## config.mk

```make
export PLATFORM = asap7
export DESIGN_NAME = pic_inta_sequencer
export DESIGN_NICKNAME = d
export VERILOG_FILES = /design/src/rtl/pic_inta_sequencer.sv
export SDC_FILE = /design/constraint.sdc
export NUM_CORES = 1
export LEC_CHECK = 0
export ABC_AREA = 1
export BUFFER_PORTS_ARGS = -buffer_cell BUFx3_ASAP7_75t_R
export CELL_PAD_IN_SITES_DETAIL_PLACEMENT = 1
export CELL_PAD_IN_SITES_GLOBAL_PLACEMENT = 1
export CORE_MARGIN = 1.2
export CORE_UTILIZATION = 49
export CORNER = TC
export DETAILED_ROUTE_END_ITERATION = 10
export HOLD_SLACK_MARGIN = 15.0
export PLACE_DENSITY_LB_ADDON = 0.1
export SYNTH_ARGS = -nofsm -noshare
export SYNTH_HDL_FRONTEND = slang
export SYNTH_SLANG_ARGS = --single-unit
```

## constraint.sdc

```tcl
# times in ps, capacitances in fF
create_clock -name clk -period 1170 [get_ports clk]
set_input_delay 117 -clock clk [delete_from_list [all_inputs] [get_ports clk]]
set_output_delay 117 -clock clk [all_outputs]
set_load 10 [all_outputs]
```

## src/rtl/pic_inta_sequencer.sv

```systemverilog
// 8259 INTA sequencer: drives INT, runs the 8086 two-pulse acknowledge, owns the ISR
// and last_serviced, and applies specific / non-specific / automatic EOI.
module pic_inta_sequencer #(
    parameter int TIMEOUT_CYCLES = 255
) (
    input  logic       clk,
    input  logic       reset,
    input  logic       int_flag,
    input  logic [2:0] priority_id,
    input  logic       inta_n,
    input  logic [4:0] icw2_base,
    input  logic       auto_eoi,
    input  logic       rotating_mode,
    input  logic       rotate_on_eoi,
    input  logic       eoi_nonspec,
    input  logic       eoi_spec,
    input  logic [2:0] eoi_level,
    output logic       int_out,
    output logic [7:0] isr,
    output logic [2:0] last_serviced,
    output logic [7:0] ir_ack,
    output logic [7:0] data_out,
    output logic       data_oe,
    output logic       ack_busy
);
    typedef enum logic [2:0] {IDLE, REQ, ACK1, WAIT2, ACK2} state_t;

    state_t     state_q, state_d;
    logic       inta_q;
    logic       int_out_q, int_out_d;
    logic [7:0] isr_q, isr_d;
    logic [2:0] last_q, last_d;
    logic [7:0] ir_ack_q, ir_ack_d;
    logic [7:0] data_out_q, data_out_d;
    logic       data_oe_q, data_oe_d;
    logic [7:0] cnt_q, cnt_d;
    logic [2:0] cap_id_q, cap_id_d;
    logic       spur_q, spur_d;
    logic       fall, rise;
    logic       ns_found;
    logic [2:0] ns_idx;

    assign fall = inta_q & ~inta_n;
    assign rise = ~inta_q & inta_n;

    // Highest-priority in-service level for a non-specific EOI.
    always_comb begin
        logic [2:0] k;
        ns_found = 1'b0;
        ns_idx   = 3'd0;
        for (int i = 0; i < 8; i++) begin
            k = rotating_mode ? (last_q + 3'(i) + 3'd1) : 3'(i);
            if (!ns_found && isr_q[k]) begin
                ns_found = 1'b1;
                ns_idx   = k;
            end
        end
    end

    always_comb begin
        state_d    = state_q;
        int_out_d  = int_out_q;
        isr_d      = isr_q;
        last_d     = last_q;
        ir_ack_d   = 8'h00;
        data_out_d = data_out_q;
        data_oe_d  = data_oe_q;
        cnt_d      = cnt_q;
        cap_id_d   = cap_id_q;
        spur_d     = spur_q;

        // Clears first so that a same-cycle ACK1 set of the same bit wins.
        if (state_q == ACK2 && rise && auto_eoi && !spur_q) begin
            isr_d[cap_id_q] = 1'b0;
            if (rotate_on_eoi) last_d = cap_id_q;
        end
        if (eoi_spec) begin
            isr_d[eoi_level] = 1'b0;
            if (rotate_on_eoi) last_d = eoi_level;
        end else if (eoi_nonspec && ns_found) begin
            isr_d[ns_idx] = 1'b0;
            if (rotate_on_eoi) last_d = ns_idx;
        end

        case (state_q)
            IDLE: if (int_flag) begin
                state_d   = REQ;
                int_out_d = 1'b1;
            end
            REQ: begin
                if (fall) begin
                    state_d   = ACK1;
                    int_out_d = 1'b0;
                    spur_d    = ~int_flag;
                    cap_id_d  = int_flag ? priority_id : 3'd7;
                    if (int_flag) begin
                        isr_d[priority_id]    = 1'b1;
                        ir_ack_d[priority_id] = 1'b1;
                    end
                end else if (!int_flag) begin
                    state_d   = IDLE;
                    int_out_d = 1'b0;
                end
            end
            ACK1: if (rise) begin
                state_d = WAIT2;
                cnt_d   = 8'd0;
            end
            WAIT2: begin
                if (fall) begin
                    state_d    = ACK2;
                    data_out_d = {icw2_base, cap_id_q};
                    data_oe_d  = 1'b1;
                end else if (cnt_q == 8'(TIMEOUT_CYCLES)) begin
                    state_d = IDLE;
                end else begin
                    cnt_d = cnt_q + 8'd1;
                end
            end
            ACK2: begin
                if (rise) begin
                    state_d   = IDLE;
                    data_oe_d = 1'b0;
                end else begin
                    data_out_d = {icw2_base, cap_id_q};
                    data_oe_d  = 1'b1;
                end
            end
            default: state_d = IDLE;
        endcase
    end

    always_ff @(posedge clk) begin
        if (reset) begin
            state_q    <= IDLE;
            inta_q     <= 1'b1;
            int_out_q  <= 1'b0;
            isr_q      <= 8'h00;
            last_q     <= 3'b111;
            ir_ack_q   <= 8'h00;
            data_out_q <= 8'h00;
            data_oe_q  <= 1'b0;
            cnt_q      <= 8'd0;
            cap_id_q   <= 3'd0;
            spur_q     <= 1'b0;
        end else begin
            state_q    <= state_d;
            inta_q     <= inta_n;
            int_out_q  <= int_out_d;
            isr_q      <= isr_d;
            last_q     <= last_d;
            ir_ack_q   <= ir_ack_d;
            data_out_q <= data_out_d;
            data_oe_q  <= data_oe_d;
            cnt_q      <= cnt_d;
            cap_id_q   <= cap_id_d;
            spur_q     <= spur_d;
        end
    end

    assign int_out       = int_out_q;
    assign isr           = isr_q;
    assign last_serviced = last_q;
    assign ir_ack        = ir_ack_q;
    assign data_out      = data_out_q;
    assign data_oe       = data_oe_q;
    assign ack_busy      = (state_q != IDLE);
endmodule

```

Word level (Yosys, flattened, before mapping)
Cells that the tools add are included.
{"block": "word_totals", "regBits": 45, "wordCells": 188}
{"block": "op_classes", "n_addsub": 15, "magnitude_cmp": 16, "n_eq_ne": 14, "muxes": 83, "bitwise": 14, "n_reduce_logical": 35}
{"op": "3-bit two-way mux", "count": 30}
{"op": "8-bit two-way mux", "count": 11}
{"op": "3-bit by 4-bit less-than comparator with 1-bit output (second input constant)", "count": 12}
{"op": "8-bit one-hot mux with 2 select lines", "count": 2}
{"op": "1-bit two-way mux", "count": 25}
{"op": "3-bit by 1-bit adder with 3-bit output (second input constant)", "count": 8}
{"op": "8-bit bitwise AND", "count": 3}
{"op": "1-bit binary-select mux with 3-bit select", "count": 8}
{"op": "8-bit inverter", "count": 3}
{"op": "1-bit logical AND", "count": 15}
{"op": "3-bit one-hot mux with 5 select lines", "count": 1}
{"op": "2-bit inequality test (second input constant)", "count": 7}
{"op": "3-bit adder (second input constant)", "count": 4}
{"op": "1-bit demux with 3-bit select", "count": 4}
{"op": "3-bit by 1-bit greater-or-equal comparator with 1-bit output (second input constant)", "count": 4}
{"op": "8-bit by 1-bit adder with 8-bit output (second input constant)", "count": 1}
{"op": "8-bit equality test (second input constant)", "count": 1}
{"op": "1-bit logical NOT", "count": 8}
{"op": "8-bit OR", "count": 1}
{"op": "3-bit by 2-bit adder with 3-bit output (second input constant)", "count": 2}
{"op": "3-bit by 2-bit equality test with 1-bit output (second input constant)", "count": 2}
{"op": "3-bit inequality test (second input constant)", "count": 2}
{"op": "3-bit AND reduction", "count": 2}
{"op": "2-bit nonzero test", "count": 3}
{"op": "11 further kinds", "count": 18}

Logic depth before layout (Yosys ltp)
{"block": "logic_depth", "ltp_word": 38, "depth_mapped": 18, "depth_no_buf": 17}

Worst setup path after synthesis
No wires, ideal clock.
{"block": "synth_path", "path_type": "input-to-reg", "startpoint": "in rotating_mode", "endpoint": "reg last_q[0] (netlist: last_serviced[0])", "setup_time_ps": 21.0, "arrival_time_ps": 476.4, "slack_ps": 672.6, "stages": 16, "n_path_buf": 2, "path_cell_list": "BUFx6f > NAND2x2 > BUFx12f > NOR2x2 > NOR2x2 > NAND2x2 > AOI21x1 > NOR2x2 > NAND3x2 > NOR3x2 > NAND2x2 > NOR2x1 > AOI21x1 > OA21x2 > OAI21x1 > OAI21x1"}
{"block": "synth_via", "elab_chain_len": 28}
{"element": "start, declared", "line_no": "13", "rtl": "input logic rotating_mode,"}
{"element": "3-bit two-way mux", "line_no": "52", "rtl": "k = rotating_mode ? (last_q + 3'(i) + 3'd1) : 3'(i);"}
{"element": "1-bit binary-select mux with 3-bit select", "line_no": "53", "rtl": "if (!ns_found && isr_q[k]) begin"}
{"element": "1-bit two-way mux (not written as such)", "line_no": "53"}
{"element": "1-bit two-way mux", "line_no": "53"}
{"element": "1-bit logical NOT", "line_no": "53"}
{"element": "1-bit logical AND", "line_no": "53"}
{"element": "1-bit two-way mux", "line_no": "53"}
{"element": "1-bit logical NOT", "line_no": "53"}
{"element": "[... 12 more ...]"}
{"element": "1-bit logical AND", "line_no": "53"}
{"element": "1-bit two-way mux", "line_no": "53"}
{"element": "1-bit logical NOT", "line_no": "53"}
{"element": "1-bit logical AND", "line_no": "53"}
{"element": "3-bit two-way mux / 1-bit two-way mux (equally long branches)", "line_no": "53"}
{"element": "3-bit two-way mux / 1-bit logical AND (equally long branches)", "line_no": "82, 80"}
{"element": "3-bit two-way mux *", "line_no": "80", "rtl": "end else if (eoi_nonspec && ns_found) begin"}
{"element": "3-bit two-way mux *", "line_no": "77", "rtl": "if (eoi_spec) begin"}
{"element": "end signal, assigned", "line_no": "151", "rtl": "last_q <= last_d;"}
{"element": "end, declared", "line_no": "32", "rtl": "logic [2:0] last_q, last_d;"}
Every way passes the cells marked *; elsewhere a longest branch is shown, timed or not. The select of a mux whose other input is x is not followed.
A chain may end at the register's enable or synchronous reset.

Worst setup path after layout
{"block": "layout_path", "startpoint": "reg last_q[0] (netlist: last_serviced[0])", "endpoint": "reg last_q[2] (netlist: last_serviced[2])"}
{"block": "layout_via", "elab_chain_len": 29}
{"element": "parallel branches: the longest is 27 deep, another holds 3-bit by 1-bit adder with 3-bit output"}
{"element": "3-bit two-way mux *", "line_no": "80"}
{"element": "3-bit two-way mux *", "line_no": "77"}
Mark *: on every way between the ends. The select of a mux whose other input is x is not followed.

==> out/qor.yml <==
status: "complete, no violations"
grt_pass1_wl_um: 1980
drive_gt1_share_pct: 23.7
syn_to_final_growth_pct: 11.6
wl_per_cell_um: 2.00
cp_top_family: "simple AND/OR/NAND/NOR gates"
rows: 38
gp_congestion: 0.571
synth_xor_area_share_pct: 0.296
hpwl_um: 1010
antenna_left: 0
postCtsSetupRepairBufs: 0
portBuffers: 49
clkTransAtPathRegs_ps: 47
fin_crit_ps: 600
num-nets-final: 550
cp.arrival_ps: 645
final_hold_viol_count: 0
syn_avg_cell_area_sq_um: 0.111
critical_path_depth: 15
slowest_stage: "DFFHQNx1"
grt_max_degree: 31
hp-class: "reg -> reg"
ys_ff_latch: 45
ios: 50
vias: 4239
fp.dieH_um: 12.9
tightest_slew_ps: 199
synth_adder_area_share_pct: 0
totalWireLength_um: 1220
worstSetupPathType: "reg -> reg"
synth_compound_area_share_pct: 25.6
fin_cells: 607
avgViaCountPerCell: 6.98
grt_pass1_vias: 4102
crit_buf_inv: 0
power.total_uw: 179
cts_buffers: 5
crit_path_max_fanout: 18
syn-num-nets: 507
dp_cells: 599
coreArea_sq_um: 107
crit_chain: "NAND2x2, NOR2x1, NOR2x1, NAND2x1, AOI21x1, NOR2x2, NAND3x2, NOR3x2, NAND2x2, NOR2x1, AOI21x1, NAND2x1, OAI22x1, AOI21x1, NAND2x1"
synthFlopType: "DFFHQNx1"
min_period_over_period_pct: 51.3
first_pass_iters: 4
tns_ps: 0
synth_top_area_share_pct: 24.2
die_area_sq_um: 167
cts_tree: "done"
root_buffer: "BUFx2"
setup_violations: 0
grt.overflow.total: 0
holdBufCountCts: 0
cp.required_ps: 1215
synth-simple-area-share_pct: 39.1
power_density_mw_per_mm2: 2960
drt-initial-drc-count: 59
worstSetupEndpointType: "register"
max_clock_freq_mhz: 1670
r2r-end: "last_serviced[2]"
yosys.cell_count.top_type: "INVx1"
ys_async_sr_fraction_pct: 0
cts_resized: 0
ir_drop_mv: 1.28
p_leak_uw: 0.0544
syn_area_sq_um: 54.2
startpoint: "last_serviced[0]"
cts_buffer_depth: 2
clock-sinks: 45
max-slew-margin-rel_pct: 37.9
r2r_cells: 15
start_util_pct: 50.4
synth.distinct_cells: 33
diodes: 0
timing.hold.ws_ps: 60.1
syn_inst: 487
rsz0062_at_grt: "no"
fin_ws_ps: 570
r2r_setup_slack_ps: 570
r2r-start: "last_serviced[0]"
synth_comb_area_leader: "simple AND/OR/NAND/NOR gates"
yosysWarningCount: 1
preCtsSetupSlack_ps: 581
cap_violations: 0
crit_path_end: "last_serviced[2]"
hold_start: "spur_q"
die_w_um: 12.9
grt_use_total_pct: 9.18
clock_latency_ps: 61
critical-path-max-stage-delay_ps: 126
ys_top_cells_by_area: "DFFHQNx1 (24%), OAI21x1 (8.4%), INVx1 (7.9%)"
yosys.area.top_type: "DFFHQNx1"
drc: 0
startpoint_type: "register"
synth.top_cells.by_count: "INVx1 (98), DFFHQNx1 (45), NAND2x1 (42), OAI21x1 (39), NOR2x1 (38)"
ys_seq_area_share_pct: 24.2
h-tree-depth: 2
maxSlewViolCount: 0
finalClockSkew_ps: 7.32
==> through the flow <==
stage	util [%]	cell area (sq um)
after global placement	55.3	59.4
after floorplan	-	54.2
after detailed placement	55.3	59.4
after CTS	56.3	60.5
after global routing	56.3	60.5
final	56.3	60.5
==> final cells by class <==
cell class                      count  area (sq um)
Clock buffer                        7          1.01
Clock inverter                      1         0.117
Fill cell                         860          47.0
Inverter                          101          4.55
Multi-Input combinational cell    328          35.2
Sequential cell                    45          13.1
Tap cell                           76          2.22
Timing Repair Buffer               49          4.29
==> registers in the layout (all words and copies together) (netlist names), 3 cells and up <==
register,cells
cnt_q,8
data_out,8
ir_ack,8
isr,8
cap_id_q,3
last_serviced,3
state_q,3
==> cell usage in the layout (no fill, tap or decap), types with 14 or more instances in the layout <==
cell,count
AND2x2,15
AND3x1,31
INVx1,98
DFFHQNx1,45
AOI21x1,24
BUFx3,49
NAND3x1,14
AO21x1,19
OAI21x1,39
NOR2x1,38
NAND2x1,42
OA21x2,31
==> metal layers <==
metal | vias up | routed length, um | track usage, %
M3 | 171 | 603 | 18.9
M4 | 32 | 84 | 2.25
M2 | 2339 | 495 | 21.2
M7 | - | 0 | 0
M1 | 1697 | - | -
M6 | 0 | 0 | 0
M5 | 0 | 30 | 2.25
==> worst min path at each step <==
stage	endpoint	slack (ps)	depth (start not counted)
floorplan	spur_q	58	1
global placement	spur_q	61	1
detailed placement	spur_q	60	1
CTS	spur_q	61	1
global route	spur_q	64	1
finish	spur_q	60	1
==> power by group <==
group	total, uW	switching (uW)	leakage (uW)	internal [uW]
clock network	33.5	16.5	0.00152	17.0
registers	58.7	5.40	0.00991	53.2
logic	87.1	57.2	0.0429	29.9
total	179	79.1	0.0544	100
==> kinds of logic after synthesis <==
kind of cell	count (synthesis)
simple gates	203
compound gates	124
buf+inv	114
flops	45
xor+xnor	1
Note: power is estimated with default switching activity, not from simulation.
